$ cat src/rtl/lcd_frame_ctrl_if.sv
// Character-write bus for lcd_frame_ctrl: one (row, col, char) write per cycle
// while wr_en is high; there is no backpressure.
interface lcd_frame_ctrl_if;
    logic       wr_en;
    logic [1:0] wr_row;
    logic [5:0] wr_col;
    logic [7:0] wr_char;

    modport master (output wr_en, wr_row, wr_col, wr_char);
    modport slave  (input  wr_en, wr_row, wr_col, wr_char);
endinterface

$ cat src/rtl/lcd_frame_ctrl.sv
// HD44780-style 8-bit character LCD controller with a ROWS x COLS frame buffer.
// Runs the power-up init sequence once, then refreshes the panel from the
// buffer in a loop: ROW_ADDR + COLS chars per row, followed by an idle gap.
// Optional feature macro: LCD_DIRTY_SKIP_EN -- when defined, the controller
// holds in the gap after a frame until the buffer has been written again.
module lcd_frame_ctrl #(
    parameter int unsigned COLS        = 16,
    parameter int unsigned ROWS        = 2,
    parameter int unsigned PWRUP_CYC   = 70,
    parameter int unsigned CMD_CYC     = 32,
    parameter int unsigned E_HIGH      = 4,
    parameter int unsigned CLR_CYC     = 200,
    parameter int unsigned REFRESH_CYC = 400
) (
    input  logic                clk,
    input  logic                rst,
    lcd_frame_ctrl_if.slave     wr,
    output logic                init_done,
    output logic                frame_done,
    output logic                lcd_e,
    output logic                lcd_rs,
    output logic                lcd_rw,
    output logic [7:0]          lcd_data
);

    localparam int unsigned RW = (ROWS > 1) ? $clog2(ROWS) : 1;
    localparam int unsigned CW = (COLS > 1) ? $clog2(COLS) : 1;

    localparam logic [15:0]   PWRUP_LAST = 16'(PWRUP_CYC - 1);
    localparam logic [15:0]   CMD_LAST   = 16'(CMD_CYC - 1);
    localparam logic [15:0]   CLR_LAST   = 16'(CLR_CYC - 1);
    localparam logic [15:0]   GAP_LAST   = 16'(REFRESH_CYC - 1);
    localparam logic [15:0]   E_LAST     = 16'(E_HIGH);
    localparam logic [RW-1:0] ROW_LAST   = RW'(ROWS - 1);
    localparam logic [CW-1:0] COL_LAST   = CW'(COLS - 1);

    typedef enum logic [2:0] {
        PWR_WAIT, FSET, DISP_ON, ENTRY, CLEAR, ROW_ADDR, CHAR, GAP
    } state_t;

    state_t        state_q;
    logic [15:0]   cnt_q;
    logic [15:0]   cnt_d;
    logic [15:0]   tx_last;
    logic [RW-1:0] row_q;
    logic [CW-1:0] col_q;
    logic          lcd_e_q;
    logic          lcd_rs_q;
    logic [7:0]    lcd_data_q;
    logic          init_done_q;
    logic          frame_done_q;
    logic          wr_ok;
    logic [7:0]    buf_q [ROWS][COLS];
`ifdef LCD_DIRTY_SKIP_EN
    logic          dirty_q;
`endif

    // Set DDRAM address command for the start of row r.
    function automatic logic [7:0] row_cmd(input logic [RW-1:0] r);
        logic [1:0] r2;
        r2 = 2'(r);
        case (r2)
            2'd0:    row_cmd = 8'h80;
            2'd1:    row_cmd = 8'h80 | 8'h40;
            2'd2:    row_cmd = 8'h80 | 8'(COLS);
            default: row_cmd = 8'h80 | (8'h40 + 8'(COLS));
        endcase
    endfunction

    // Write qualification, cycle counter increment and current transaction length.
    always_comb begin
        wr_ok   = wr.wr_en && ({1'b0, wr.wr_row} < 3'(ROWS)) && ({1'b0, wr.wr_col} < 7'(COLS));
        cnt_d   = cnt_q + 16'd1;
        tx_last = (state_q == CLEAR) ? CLR_LAST : CMD_LAST;
    end

    // Frame buffer: spaces after reset, one character per accepted write.
    always_ff @(posedge clk or posedge rst) begin
        if (rst) begin
            buf_q <= '{default: 8'h20};
        end else if (wr_ok) begin
            buf_q[wr.wr_row[RW-1:0]][wr.wr_col[CW-1:0]] <= wr.wr_char;
        end
    end

    // Sequencer: power-up wait, init commands, then row/char refresh with gaps.
    // Bus outputs are loaded on the edge that starts a transaction, so a
    // character byte is sampled from the buffer before a same-cycle write lands.
    always_ff @(posedge clk or posedge rst) begin
        if (rst) begin
            state_q      <= PWR_WAIT;
            cnt_q        <= '0;
            row_q        <= '0;
            col_q        <= '0;
            lcd_e_q      <= 1'b0;
            lcd_rs_q     <= 1'b0;
            lcd_data_q   <= '0;
            init_done_q  <= 1'b0;
            frame_done_q <= 1'b0;
`ifdef LCD_DIRTY_SKIP_EN
            dirty_q      <= 1'b0;
`endif
        end else begin
            frame_done_q <= 1'b0;
`ifdef LCD_DIRTY_SKIP_EN
            if (wr_ok) begin
                dirty_q <= 1'b1;
            end
`endif
            unique case (state_q)
                PWR_WAIT: begin
                    if (cnt_q == PWRUP_LAST) begin
                        state_q    <= FSET;
                        cnt_q      <= '0;
                        lcd_rs_q   <= 1'b0;
                        lcd_data_q <= 8'h38;
                    end else begin
                        cnt_q <= cnt_d;
                    end
                end
                GAP: begin
                    if (cnt_q == GAP_LAST) begin
`ifdef LCD_DIRTY_SKIP_EN
                        if (dirty_q || wr_ok) begin
                            state_q    <= ROW_ADDR;
                            cnt_q      <= '0;
                            row_q      <= '0;
                            lcd_rs_q   <= 1'b0;
                            lcd_data_q <= row_cmd(RW'(0));
                            dirty_q    <= 1'b0;
                        end
`else
                        state_q    <= ROW_ADDR;
                        cnt_q      <= '0;
                        row_q      <= '0;
                        lcd_rs_q   <= 1'b0;
                        lcd_data_q <= row_cmd(RW'(0));
`endif
                    end else begin
                        cnt_q <= cnt_d;
                    end
                end
                default: begin
                    if (cnt_q != tx_last) begin
                        cnt_q   <= cnt_d;
                        lcd_e_q <= (cnt_d <= E_LAST);
                        if (state_q == CHAR && row_q == ROW_LAST && col_q == COL_LAST &&
                            cnt_d == tx_last) begin
                            frame_done_q <= 1'b1;
                        end
                    end else begin
                        cnt_q   <= '0;
                        lcd_e_q <= 1'b0;
                        case (state_q)
                            FSET: begin
                                state_q    <= DISP_ON;
                                lcd_data_q <= 8'h0C;
                            end
                            DISP_ON: begin
                                state_q    <= ENTRY;
                                lcd_data_q <= 8'h06;
                            end
                            ENTRY: begin
                                state_q    <= CLEAR;
                                lcd_data_q <= 8'h01;
                            end
                            CLEAR: begin
                                state_q     <= ROW_ADDR;
                                init_done_q <= 1'b1;
                                row_q       <= '0;
                                lcd_data_q  <= row_cmd(RW'(0));
`ifdef LCD_DIRTY_SKIP_EN
                                dirty_q     <= 1'b0;
`endif
                            end
                            ROW_ADDR: begin
                                state_q    <= CHAR;
                                col_q      <= '0;
                                lcd_rs_q   <= 1'b1;
                                lcd_data_q <= buf_q[row_q][CW'(0)];
                            end
                            CHAR: begin
                                if (col_q == COL_LAST) begin
                                    col_q <= '0;
                                    if (row_q == ROW_LAST) begin
                                        state_q <= GAP;
                                        row_q   <= '0;
                                    end else begin
                                        state_q    <= ROW_ADDR;
                                        row_q      <= row_q + RW'(1);
                                        lcd_rs_q   <= 1'b0;
                                        lcd_data_q <= row_cmd(row_q + RW'(1));
                                    end
                                end else begin
                                    col_q      <= col_q + CW'(1);
                                    lcd_data_q <= buf_q[row_q][col_q + CW'(1)];
                                end
                            end
                            default: begin
                            end
                        endcase
                    end
                end
            endcase
        end
    end

    assign lcd_e      = lcd_e_q;
    assign lcd_rs     = lcd_rs_q;
    assign lcd_rw     = 1'b0;
    assign lcd_data   = lcd_data_q;
    assign init_done  = init_done_q;
    assign frame_done = frame_done_q;

endmodule

$ cat src/flat_wrapper.sv
// flat-port wrapper written by rule: the top's interface ports become plain ports
module lcd_frame_ctrl_flat 
#(
    parameter int unsigned COLS        = 16,
    parameter int unsigned ROWS        = 2,
    parameter int unsigned PWRUP_CYC   = 70,
    parameter int unsigned CMD_CYC     = 32,
    parameter int unsigned E_HIGH      = 4,
    parameter int unsigned CLR_CYC     = 200,
    parameter int unsigned REFRESH_CYC = 400
)
  (clk, rst, init_done, frame_done, lcd_e, lcd_rs, lcd_rw, lcd_data, wr_wr_en, wr_wr_row, wr_wr_col, wr_wr_char);
  lcd_frame_ctrl_if wr_i ();
  input  logic clk;
  input  logic rst;
  output logic init_done;
  output logic frame_done;
  output logic lcd_e;
  output logic lcd_rs;
  output logic lcd_rw;
  output logic [7:0] lcd_data;
  input wire logic [$bits(wr_i.wr_en)-1:0] wr_wr_en;
  input wire logic [$bits(wr_i.wr_row)-1:0] wr_wr_row;
  input wire logic [$bits(wr_i.wr_col)-1:0] wr_wr_col;
  input wire logic [$bits(wr_i.wr_char)-1:0] wr_wr_char;
  assign wr_i.wr_en = wr_wr_en;
  assign wr_i.wr_row = wr_wr_row;
  assign wr_i.wr_col = wr_wr_col;
  assign wr_i.wr_char = wr_wr_char;
  lcd_frame_ctrl #(.COLS(COLS), .ROWS(ROWS), .PWRUP_CYC(PWRUP_CYC), .CMD_CYC(CMD_CYC), .E_HIGH(E_HIGH), .CLR_CYC(CLR_CYC), .REFRESH_CYC(REFRESH_CYC)) u_core (.clk(clk), .rst(rst), .wr(wr_i), .init_done(init_done), .frame_done(frame_done), .lcd_e(lcd_e), .lcd_rs(lcd_rs), .lcd_rw(lcd_rw), .lcd_data(lcd_data));
endmodule
$ cat config.mk
export PLATFORM = asap7
export DESIGN_NAME = lcd_frame_ctrl_flat
export DESIGN_NICKNAME = d
export VERILOG_FILES = /design/src/rtl/lcd_frame_ctrl_if.sv /design/src/rtl/lcd_frame_ctrl.sv /design/src/flat_wrapper.sv
export SDC_FILE = /design/constraint.sdc
export NUM_CORES = 1
export LEC_CHECK = 0
export BUFFER_PORTS_ARGS = -buffer_cell BUFx4_ASAP7_75t_R
export CORE_MARGIN = 1
export CORE_UTILIZATION = 45
export CORNER = BC
export DETAILED_ROUTE_END_ITERATION = 16
export PLACE_DENSITY_LB_ADDON = 0.08
export SYNTH_ARGS = -nofsm -noshare
export SYNTH_HDL_FRONTEND = slang
export SYNTH_SLANG_ARGS = --single-unit
$ cat constraint.sdc
# times in ps, capacitances in fF
create_clock -name clk -period 1470 [get_ports clk]
set_clock_uncertainty 5 [all_clocks]
set_input_delay 220.5 -clock clk [delete_from_list [all_inputs] [get_ports clk]]
set_output_delay 220.5 -clock clk [all_outputs]
set_load 1 [all_outputs]
* Yosys cells after proc, flatten, opt, wreduce, memory -nomap -nowiden *
Index checks and enable logic that the tools add are counted.
Widths: inputs -> output; s select.

word-level totals
  register bits after elaboration = 292
  output and inout port bits = 13
  logic and storage cells = 149

operators by class
  add/subtract/negate cells = 3
  order comparisons = 9
  eq/ne operators = 20
  muxes and demuxes = 49
  bitwise gates (word level) = 8
  reductions and logical operators = 19

operator list
  operator               number
  $mux 128               4
  $bwmux 256             1
  $demux 128 s1          1
  $mux 8                 9
  $mux 16                3
  $pmux 8 s6             1
  $bmux 8 s4             1
  $demux 8 s4            1
  $pmux 16 s2            1
  $pmux 8 s2             2
  $pmux 3 s6             1
  $add 16x1->16 const B  1
  $eq 16x16->1           1
  $eq 16x7->1 const B    1
  $eq 16x9->1 const B    1
  $le 16x3->1 const B    1
  $ne 16x16->1           1
  $reduce_and 5->1       3
  $eq 3x3->1 const B     4
  $mux 1                 12
  $mux 3                 4
  $ge 5x5->1 const B     2
  $not 4->5              2
  $ne 4x4->1 const B     2
  30 further kinds       48

* Logic depth before layout (Yosys ltp) *
Gate-level depths: netlist (run 1).

  depth in word-level cells = 11
  gate-level depth with buffers = 10
  depth with buffers taken out = 7

* Worst setup path after synthesis (run 1) *
OpenSTA, ideal clock, no wires.

  path type = input-to-reg
  start point = input port wr_wr_row[1]
  end point = register u_core.buf_q[0] (netlist bit)
  setup time = 14.7 ps
  arrival = 390.0 ps
  path slack = 1,060.3 ps
  cell stages on the path = 9
  path buffers = 2
  cells stage by stage = INVx1 AND4x1 AND2x2 AND3x1 BUFx2 NAND2x1 BUFx2 NAND2x1 OA21x2

between the ends
  longest elaborated chain between the ends = 3

RTL lines
  element                         RTL line              source
  start, declared                 flat_wrapper.sv:23    input wire logic [$bits(wr_i.wr_row)-1:0] wr_wr_row;
  $lt 2x2->1                      lcd_frame_ctrl.sv:72  wr_ok = wr.wr_en && ({1'b0, wr.wr_row} < 3'(ROWS)) && ({1'b0, wr.wr_col} < 7'(COLS));
  $logic_and 1x1->1 (2 in a row)  lcd_frame_ctrl.sv:72
  end signal, assigned by index   lcd_frame_ctrl.sv:82  buf_q[wr.wr_row[RW-1:0]][wr.wr_col[CW-1:0]] <= wr.wr_char;
  end, declared                   lcd_frame_ctrl.sv:53  logic [7:0] buf_q [ROWS][COLS];

No other way between the ends.
A chain may end at the register's enable or synchronous reset.

* Worst setup path in the final report (run 1) *
  start point = register u_core.row_q
  end point = register u_core.lcd_data_q[3], in the netlist u_core.lcd_data[3]

between the ends
  longest elaborated chain between the ends = 11
  elaborated cells on any way between the ends = 13
  classes of those cells = eq/ne (1); mux (10); bitwise (1); reduce/logical (1)

RTL lines
  element                                      RTL line                                      source
  start, declared                              lcd_frame_ctrl.sv:45                          logic [RW-1:0] row_q;
  start signal, assigned                       lcd_frame_ctrl.sv:190                         row_q <= row_q + RW'(1);
  $not 1->2 (implied by the code)              lcd_frame_ctrl.sv:180, lcd_frame_ctrl.sv:196
  $mux 128 (implied by the code) (3 in a row)  lcd_frame_ctrl.sv:180, lcd_frame_ctrl.sv:196
  $bmux 8 s4                                   lcd_frame_ctrl.sv:196                         lcd_data_q <= buf_q[row_q][col_q + CW'(1)];
  $mux 8 (implied by the code) (2 in a row)    lcd_frame_ctrl.sv:196
  $mux 8                                       lcd_frame_ctrl.sv:183                         if (col_q == COL_LAST) begin
  $pmux 8 s6                                   lcd_frame_ctrl.sv:154                         case (state_q)
  $mux 8                                       lcd_frame_ctrl.sv:144                         if (cnt_q != tx_last) begin
  $pmux 8 s2                                   lcd_frame_ctrl.sv:110                         unique case (state_q)
  end signal, assigned                         lcd_frame_ctrl.sv:180                         lcd_data_q <= buf_q[row_q][CW'(0)];
  end signal, assigned                         lcd_frame_ctrl.sv:192                         lcd_data_q <= row_cmd(row_q + RW'(1));
  end signal, assigned                         lcd_frame_ctrl.sv:196
  end, declared                                lcd_frame_ctrl.sv:49                          logic [7:0] lcd_data_q;

Parallel ways exist; a longest one is shown, timed or not. The select of a mux whose other input is x is not followed.

==> results of run 1 <==
==> flip-flops by register name, indices dropped and copies added, names as in the netlist <==
| name | flops |
|---|---|
| u_core.buf_q | 256 |
| u_core.frame_done | 1 |
| u_core.lcd_e | 1 |
| u_core.row_q | 1 |
| u_core.state_q | 3 |
| u_core.cnt_q | 16 |
| u_core.lcd_rs | 1 |
| u_core.col_q | 4 |
| u_core.lcd_data | 8 |
| u_core.init_done | 1 |
==> cell families (layout without fill, tap and decap cells) <==
logic type / count (synthesis) / after routing / share of synthesized area
AO/OA/AOI/OAI: 571 / 571 / 0.257
XOR/XNOR: 10 / 10 / 0.00683
flip-flops: 292 / 292 / 0.471
other: 2 / 293 / 0.000373
AND/OR/NAND/NOR: 498 / 498 / 0.190
buffers and inverters: 293 / 219 / 0.0740
==> power breakdown <==
part | switching (mW) | internal (mW)
sequential | 0.00982 | 0.257
clock | 0.109 | 0.133
combinational | 0.0387 | 0.0327
==> critical path: cells and delay by family, from the launching register on <==
family                 cells  cell delay (ps)
AO/OA/AOI/OAI              5              191
AND/OR/NAND/NOR            1               22
flip-flops                 1              101
buffers and inverters      1               41
==> final cells by class <==
| class | count | area share |
|---|---|---|
| flip-flops and latches | 292 | 0.438 |
| multi-input cells | 1079 | 0.422 |
| tie cells | 293 | 0.0507 |
| clock buffers | 31 | 0.0283 |
| inverters | 151 | 0.0263 |
| well taps | 168 | 0.0194 |
| repair buffers | 36 | 0.0149 |
| clock inverters | 1 | 0.000289 |
==> Yosys cell counts, types with 20 or more instances <==
master | count | share of area
AND2x2 | 39 | 0.015
AND3x1 | 23 | 0.0086
AO21x1 | 101 | 0.038
BUFx2 | 135 | 0.042
DFFASRHQNx1 | 292 | 0.47
INVx1 | 151 | 0.028
NAND2x1 | 339 | 0.13
NOR2x1 | 20 | 0.0075
OA211x2 | 110 | 0.055
OA21x2 | 301 | 0.13
OR3x1 | 21 | 0.0078
OR4x1 | 23 | 0.010
==> worst paths after layout <==
kind / startpoint / endpoint / slack (ps)
worst max register to register: u_core.row_q / u_core.lcd_data[3] / 1000
worst min register to register: u_core.buf_q[239] / u_core.buf_q[239] / 36
worst min-delay path: u_core.buf_q[239] / u_core.buf_q[239] / 36
max in group asynchronous: rst / u_core.buf_q[101] / 1030
min in group asynchronous: rst / u_core.cnt_q[2] / 169
worst max-delay path: u_core.row_q / u_core.lcd_data[3] / 1000
==> layer usage <==
layer / GRT usage / up-vias / share of wire
M4: 0.0155 / 43 / 0.077
M5: 0.0117 / 0 / 0.013
M3: 0.207 / 786 / 0.48
M7: 0 / - / 0
M1: - / 5711 / -
M2: 0.282 / 9449 / 0.43
M6: 0 / 0 / 0
==> results by group, run 1 <==
Setup path
  – CP required: between 1500 and 2000 ps
  – WS Path Type: reg2reg
  – R2R cell count: 7
  – Critical Path AT: about 530 ps
  – CP max FO: 101
  – Critical path launch point type: register
  – Cells along the critical path: BUFx6f -> OA211x2 -> OR3x1 -> OA211x2 -> AO32x1 -> AO32x1 -> AO22x1
  – Critical path endpoint category: register
  – Slowest-stage cell, CP: DFFASRHQNx1
  – Crit path largest cell delay: 101 ps

Clocking
  – CTS Buffer Depth: 3
  – CTS Buf Count: 18
  – TritonCTS clock tree: built
  – Post-CTS sizing: 0
  – Clock Pin Slew Worst Setup and Hold Paths: between 10 and 15 ps
  – CTS root buffer: BUFx8
  – Clock latency at the later pin of the worst-skew pair: 69 ps
  – Clock sinks: 292
  – CTS H-tree depth: 1
  – Postcts setup bufs: 0
  – CTS Hold Bufs: 0

GRT
  – Largest net degree at the start of global routing: 102
  – First-pass GRT wire length: 8.18 mm
  – Vias in the first global route: 13700
  – Total global-route track usage: 0.105
  – Grt ovf: 0

Timing
  – Share of the cycle needed by the critical path after routing: 0.320
  – Max Fclk: 2130 MHz
  – Setup TNS: 0 ps
  – Final setup vio count: 0
  – Fin crit period: ~470 ps
  – Setup WS post-layout: between 1000 and 1500 ps
  – Least-Margin Pin Slew: 307 ps
  – Final Hold Violating Endpoints: 0
  – RSZ-0062 raised after global routing: false
  – WHS: 35.5 ps
  – Fin. max-slew vios: 0
  – Max-slew headroom: 0.0407

Floorplanning
  – Die ar.: 617 µm²
  – IO Count: 32
  – Total core area: 517 µm²
  – Row count: 84
  – Initial Utilization: 0.454
  – Die Ht: 24.8 µm
  – Die X: 24.8 µm

Pwr
  – Peak VDD IR: around 0.9 mV
  – Design Power: 0.580 mW
  – Leak: ~150 nW
  – Pwr/cell area: 2300 nW/µm²

Cells and area
  – Post-route cell area: 253 µm²
  – Share of post-route cells with drive strength above 1: 0.293
  – Reg area: ~110 µm²
  – Area Growth Syn to Fin: 7.62%
  – Finished Core Util: 0.489
  – Fin cells: approximately 2100
  – Commonest non-fill, non-tap cell in the layout: NAND2x1
  – Layout fillers: 2701
  – Multi-input logic area: 107 µm²
  – N_diodes: 0
  – Most frequent cells in the layout: NAND2x1, OA21x2, DFFASRHQNx1, TIEHIx1, INVx1
  – Fin nets: approximately 1900

Detailed routing
  – Via Count: between 15000 and 20000
  – Vias per cell: 7.80
  – Final WL: 5.48 mm
  – Drt initial violations: 428
  – M2 Wirelength: 2.35 mm
  – Routed wl M3: 2.63 mm
  – DRC: 0
  – Initial DRT Pass Iterations: 4
  – Antenna viol nets, final: 0
  – WL per Instance: 2.67 µm
  – Routed wl M4: 422 µm

Placement
  – Worst slack, placed: between 900 and 1000 ps
  – Final HPWL DP: about 3.4 mm
  – Placed Area: 245 µm²
  – Placed insts: 2019
  – GP Congestion: 0.590
  – Port Buffers: 30

Logic synthesis
  – Distinct cells, synth: 39
  – FFs w/ async S/R, synth: 1.00
  – Post-Synthesis Cells: 1666
  – Syn avg cell area: around 0.14 µm²
  – Synthesized flop and latch total: 292
  – Warnings from Yosys: 1
  – Ys flop type: DFFASRHQNx1
  – Synthesized area: 235 µm²
  – Seq/Total Area, Yosys: 0.471

Min path
  – Class of the worst hold path: reg2reg
  – Hold depth: 1

Job
  – Max-Cap Viols: 0

Run status
  – Status: completed
(Power assumes the default switching activity.)
==> inputs of run 2 (changes only) <==
- clock period: 1470 -> 464 ps (I/O delays scaled with it)
==> run 2 against run 1 <==
Compared with the run above:
- worst setup slack got worse by 910 ps
- via count increased by 2.1%
- wire length increased by 0.37%
- critical path type unchanged
- largest power group unchanged
- flip-flop and latch count unchanged
- critical endpoint is now u_core.lcd_data[2]
- global-route usage about the same
- first-iteration DRC count decreased by 5.1%
- sequential power increased to 3.2 times the previous value
==> results by group, run 2 (synthesized netlist as in run 1, its figures left out) <==
Run status
  – Status: completed (unchanged)

Setup path
  – Critical Path AT: 417 ps (was 528 ps)
  – Crit path largest cell delay: 49 ps (was 101 ps)
  – Worst r2r src: u_core.row_q (unchanged)
  – CP max FO: 82 (was 101)
  – Critical path endpoint category: register (unchanged)
  – Bufs and invs on worst path: 2 (was 1)
  – CP required: 512 ps (was 1529 ps)
  – Critical path launch point type: register (unchanged)
  – Worst path top cell family by delay: compound AO/OA/AOI/OAI gates (unchanged)
  – Cells along the critical path: BUFx6f -> BUFx16f -> NAND2x1 -> OA211x2 -> OA21x2 -> OA211x2 -> AO22x1 -> AO221x1 -> AO22x1 (was BUFx6f -> OA211x2 -> OR3x1 -> OA211x2 -> AO32x1 -> AO32x1 -> AO22x1)
  – R2r setup slk: 95 ps (was 1000 ps)
  – R2R cell count: 9 (was 7)
  – WS Path Type: reg2reg (unchanged)
  – Slowest-stage cell, CP: DFFASRHQNx1 (unchanged)
  – R2r endpoint: u_core.lcd_data[2] (was u_core.lcd_data[3])

Pwr
  – Pwr/cell area: 7320 nW/µm² (was 2300 nW/µm²)
  – Net Sw Frac: 0.269 (was 0.271)
  – Peak VDD IR: 2.84 mV (was 0.883 mV)
  – NetSw: 0.501 mW (was 0.157 mW)
  – Reg power frac: 0.453 (was 0.460)
  – Logic pwr share: 0.122 (was 0.123)
  – Clock Power Share: 0.426 (was 0.417)
  – Design Power: 1.87 mW (was 0.580 mW)
  – Pint: 1.36 mW (was 0.423 mW)
  – Leak: 153 nW (was 150 nW)

Clocking
  – CTS root buffer: BUFx8 (unchanged)
  – Clock Pin Slew Worst Setup and Hold Paths: 13 ps (about the same)
  – Post-CTS sizing: 0 (unchanged)
  – CTS Hold Bufs: 0 (unchanged)
  – CTS Buffer Depth: 3 (unchanged)
  – TritonCTS clock tree: built (unchanged)
  – Clock latency at the later pin of the worst-skew pair: 70 ps (was 69 ps)
  – Postcts setup bufs: 0 (unchanged)
  – Clock sinks: 292 (unchanged)
  – CTS H-tree depth: 1 (unchanged)
  – CTS Buf Count: 18 (unchanged)

Detailed routing
  – Antenna viol nets, final: 0 (unchanged)
  – Initial DRT Pass Iterations: 4 (unchanged)
  – Drt initial violations: 406 (was 428)
  – DRC: 0 (unchanged)
  – Vias per cell: 7.91 (was 7.80)
  – WL per Instance: 2.66 µm (was 2.67 µm)
  – Via Count: 16300 (was 16000)
  – Final WL: 5.50 mm (was 5.48 mm)

Placement
  – Port Buffers: 30 (unchanged)
  – Placed insts: 2032 (was 2019)
  – GP Congestion: 0.568 (was 0.590)
  – Final HPWL DP: 3.50 mm (was 3.44 mm)

Floorplanning
  – Row count: 84 (unchanged)
  – IO Count: 32 (unchanged)
  – Die ar.: 617 µm² (unchanged)
  – Initial Utilization: 0.454 (unchanged)
  – Total core area: 517 µm² (unchanged)
  – Die Ht: 24.8 µm (unchanged)
  – Die X: 24.8 µm (unchanged)

Timing
  – Max Fclk: 2710 MHz (was 2130 MHz)
  – Share of the cycle needed by the critical path after routing: 0.795 (was 0.320)
  – Fin crit period: 369 ps (was 470 ps)
  – Final Hold Violating Endpoints: 0 (unchanged)
  – RSZ-0062 raised after global routing: false (unchanged)
  – Setup TNS: 0 ps (unchanged)
  – Fin. max-slew vios: 0 (unchanged)
  – Least-Margin Pin Slew: 182 ps (was 307 ps)
  – Final setup vio count: 0 (unchanged)
  – Max-slew headroom: 0.430 (was 0.0407)

Cells and area
  – N_diodes: 0 (unchanged)
  – Share of post-route cells with drive strength above 1: 0.298 (was 0.293)
  – Fin cells: 2064 (was 2051)
  – Area Growth Syn to Fin: 8.53% (was 7.62%)
  – Commonest non-fill, non-tap cell in the layout: NAND2x1 (unchanged)
  – Most frequent cells in the layout: NAND2x1, OA21x2, DFFASRHQNx1, TIEHIx1, INVx1 (unchanged)
  – Top reg by flops: u_core.buf_q (unchanged)
  – Max reg flops: 256 (unchanged)
  – Fin nets: 1904 (was 1890)

GRT
  – Total global-route track usage: 0.106 (was 0.105)
  – First-pass GRT wire length: 8.24 mm (was 8.18 mm)
  – Largest net degree at the start of global routing: 131 (was 102)
  – Grt ovf: 0 (unchanged)
  – Vias in the first global route: 13800 (was 13700)

Job
  – Max-Cap Viols: 0 (unchanged)

Min path
  – Class of the worst hold path: in2async (was reg2reg)
-- run 2: cell count changes in the layout (fill, tap and decap cells not counted) --
cell	change
INVx3	-2
BUFx2	-3
CKINVDCx12	+1
BUFx3	+11
BUFx8	-1
INVx6	+1
BUFx12	+4
BUFx6f	+2
-- run 2: metal layers --
metal,wire length [µm],up-vias,GRT usage
M7,0,-,0
M6,2,0,0
M5,59,2,0.00962
M4,492,44,0.0204
M3,2640,863,0.208
M2,2300,9681,0.280
M1,-,5738,-
-- run 2: worst max path at each step --
stage	from	end	slack (ps)	cells after the start
5_1_grt	u_core.row_q	u_core.lcd_data[2]	111	9
4_1_cts	u_core.col_q[0]	u_core.lcd_data[7]	131	7
2_1_floorplan	rst	u_core.buf_q[101]	121	1
6_report	u_core.row_q	u_core.lcd_data[2]	95	9
3_3_place_gp	wr_wr_row[1]	u_core.buf_q[8]	128	8
3_5_place_dp	wr_wr_row[1]	u_core.buf_q[13]	127	8
-- run 2: power by group through the flow --
stage / clock network (mW) / registers, mW / logic (mW)
CTS: 0.803 / 0.845 / 0.226
floorplan: 0 / 0.866 / 0.199
detailed placement: 0 / 0.862 / 0.226
global placement: 0 / 0.862 / 0.225
global route: 0.830 / 0.846 / 0.240
finish: 0.794 / 0.844 / 0.227
-- run 2: cell type report --
| class | instances | area, µm² |
|---|---|---|
| fill | 2694 | 262 |
| sequential | 292 | 111 |
| multi-input combinational | 1079 | 107 |
| tie | 293 | 12.8 |
| clock buffer | 30 | 7.38 |
| inverter | 151 | 6.69 |
| timing repair buffer | 50 | 5.34 |
| tap | 168 | 4.90 |
| clock inverter | 1 | 0.379 |
-- run 2: stage by stage --
step | hold WS [ps] | utilization | worst slack, ps | cell area [µm²]
4_1_cts | 18.2 | 0.492 | 131 | 254
3_5_place_dp | 36.5 | 0.477 | 127 | 247
6_report | 13.4 | 0.493 | 95.0 | 255
5_1_grt | 12.6 | 0.493 | 111 | 255
2_1_floorplan | 33.4 | - | 121 | 248
3_3_place_gp | 36.8 | 0.477 | 128 | 247
==> inputs of run 3 (changes only) <==
- clock period: 464 -> 340 ps (I/O delays scaled with it)
==> run 3 against run 2 <==
Compared with the run above:
- power grew 35%
- die area unchanged
- sequential share of layout area shrank 0.27 points
- sequential power grew 36%
- non-clock buffer count increased by 20
- global-route usage increased by 0.34 points
- via count grew 0.96%
- first-iteration DRC count is 1.5% higher
- critical path type unchanged
- highest routed layer is now M5
==> results by group, run 3 (synthesized netlist as in run 1, its figures left out) <==
GRT
  – Vias in the first global route: 14100 (was 13800)
  – Largest net degree at the start of global routing: 64 (was 131)
  – Grt ovf: 0 (unchanged)
  – First-pass GRT wire length: 8.45 mm (was 8.24 mm)
  – Total global-route track usage: 0.109 (was 0.106)

Pwr
  – NetSw: 0.685 mW (was 0.501 mW)
  – Logic pwr share: 0.124 (was 0.122)
  – Leak: 155 nW (was 153 nW)
  – Peak VDD IR: 4.46 mV (was 2.84 mV)
  – Clock Power Share: 0.420 (was 0.426)
  – Net Sw Frac: 0.271 (was 0.269)
  – Pint: 1.84 mW (was 1.36 mW)
  – Pwr/cell area: 9850 nW/µm² (was 7320 nW/µm²)
  – Reg power frac: 0.456 (was 0.453)

Setup path
  – CP max FO: 54 (was 82)
  – Critical Path AT: 350 ps (was 417 ps)
  – CP required: 399 ps (was 512 ps)
  – Critical path launch point type: register (unchanged)
  – WS Path Type: reg2reg (unchanged)
  – Critical path endpoint category: register (unchanged)
  – R2R cell count: 8 (was 9)

Cells and area
  – Share of post-route cells with drive strength above 1: 0.305 (was 0.298)
  – Fin cells: 2084 (was 2064)
  – Max reg flops: 256 (unchanged)
  – Finished Core Util: 0.496 (was 0.493)
  – Fin nets: 1924 (was 1904)
  – N_diodes: 0 (unchanged)
  – Most frequent cells in the layout: NAND2x1, OA21x2, DFFASRHQNx1, TIEHIx1, INVx1 (unchanged)
  – Top reg by flops: u_core.buf_q (unchanged)
  – Area Growth Syn to Fin: 9.22% (was 8.53%)
  – Commonest non-fill, non-tap cell in the layout: NAND2x1 (unchanged)

Placement
  – Final HPWL DP: 3.66 mm (was 3.50 mm)
  – Placed insts: 2052 (was 2032)
  – GP Congestion: 0.594 (was 0.568)
  – Port Buffers: 30 (unchanged)

Detailed routing
  – Final WL: 5.65 mm (was 5.50 mm)
  – WL per Instance: 2.71 µm (was 2.66 µm)
  – Antenna viol nets, final: 0 (unchanged)
  – Drt initial violations: 412 (was 406)
  – Via Count: 16500 (was 16300)
  – Initial DRT Pass Iterations: 4 (unchanged)
  – DRC: 0 (unchanged)
  – Vias per cell: 7.91 (about the same)

Floorplanning
  – Die Ht: 24.8 µm (unchanged)
  – Row count: 84 (unchanged)
  – Initial Utilization: 0.454 (unchanged)
  – Total core area: 517 µm² (unchanged)
  – IO Count: 32 (unchanged)
  – Die X: 24.8 µm (unchanged)
  – Die ar.: 617 µm² (unchanged)

Clocking
  – Clock Pin Slew Worst Setup and Hold Paths: 13 ps (about the same)
  – CTS Buf Count: 18 (unchanged)
  – Postcts setup bufs: 0 (unchanged)
  – Clock latency at the later pin of the worst-skew pair: 69 ps (was 70 ps)
  – CTS root buffer: BUFx8 (unchanged)
  – CTS H-tree depth: 1 (unchanged)
  – TritonCTS clock tree: built (unchanged)
  – Clock sinks: 292 (unchanged)
  – CTS Buffer Depth: 3 (unchanged)

Timing
  – Fin. max-slew vios: 0 (unchanged)
  – RSZ-0062 raised after global routing: false (unchanged)
  – Setup TNS: 0 ps (unchanged)
  – Max Fclk: 3440 MHz (was 2710 MHz)
  – Final setup vio count: 0 (unchanged)
  – Final Hold Violating Endpoints: 0 (unchanged)
  – Share of the cycle needed by the critical path after routing: 0.856 (was 0.795)
  – Max-slew headroom: 0.581 (was 0.430)
  – WHS: 7.62 ps (was 13.4 ps)
  – Fin crit period: 291 ps (was 369 ps)
  – Least-Margin Pin Slew: 134 ps (was 182 ps)

Min path
  – Class of the worst hold path: in2async (unchanged)

Job
  – Max-Cap Viols: 0 (unchanged)

Run status
  – Status: completed (unchanged)
[run 3: per-stage QoR]
step | instance area (µm²) | power, mW | setup WS [ps]
floorplan | 248 | 1.45 | 15.8
global placement | 249 | 1.49 | 61.5
detailed placement | 249 | 1.49 | 59.5
CTS | 256 | 2.54 | 53.8
global route | 256 | 2.59 | 40.5
finish | 256 | 2.53 | 49.1
[run 3: metal layers]
metal / wire (µm) / global-route usage / vias to the layer above / part of all wire
M3: 2680 / 0.212 / 986 / 0.47
M2: 2360 / 0.293 / 9677 / 0.42
M1: - / - / 5778 / -
M4: 538 / 0.0195 / 43 / 0.095
M7: 0 / 0 / - / 0
M6: 0 / 0 / 0 / 0
M5: 74 / 0.0112 / 0 / 0.013
[run 3: worst paths after layout]
| check | from | endpoint | slack, ps |
|---|---|---|---|
| min in group clk | wr_wr_char[7] | u_core.buf_q[167] | 18 |
| min reg2reg | u_core.buf_q[246] | u_core.buf_q[246] | 35 |
| max | u_core.col_q[0] | u_core.lcd_data[7] | 49 |
| max reg2reg | u_core.col_q[0] | u_core.lcd_data[7] | 49 |
| min | rst | u_core.cnt_q[11] | 8 |
| max in group asynchronous | rst | u_core.buf_q[149] | 210 |
[run 3: critical path, stage by stage, from the launching register on]
cell and delay, ps:
DFFASRHQNx1 52, BUFx6f 22, BUFx6f 22, OA211x2 48
OA21x2 18, OR4x1 27, AND3x1 15, OR5x1 32
AO22x1 20
[run 3: layout make-up]
class / count / area, µm²
repair buffers: 70 / 7.13
clock inverters: 2 / 0.394
multi-input cells: 1079 / 107
tie cells: 293 / 12.8
clock buffers: 29 / 7.17
flip-flops and latches: 292 / 111
well taps: 168 / 4.90
inverters: 151 / 6.69
fillers: 2715 / 260
[run 3: power by group through the flow]
stage	registers [mW]	logic, mW	clock network [mW]
4_1_cts	1.15	0.312	1.07
6_report	1.15	0.313	1.06
3_3_place_gp	1.18	0.309	0
3_5_place_dp	1.18	0.310	0
5_1_grt	1.15	0.330	1.11
2_1_floorplan	1.18	0.272	0
[run 3: timing repair]
action	in CTS	in global routing
hold endpoints to repair	19	0
hold buffers	1	0
gates resized for setup	0	0
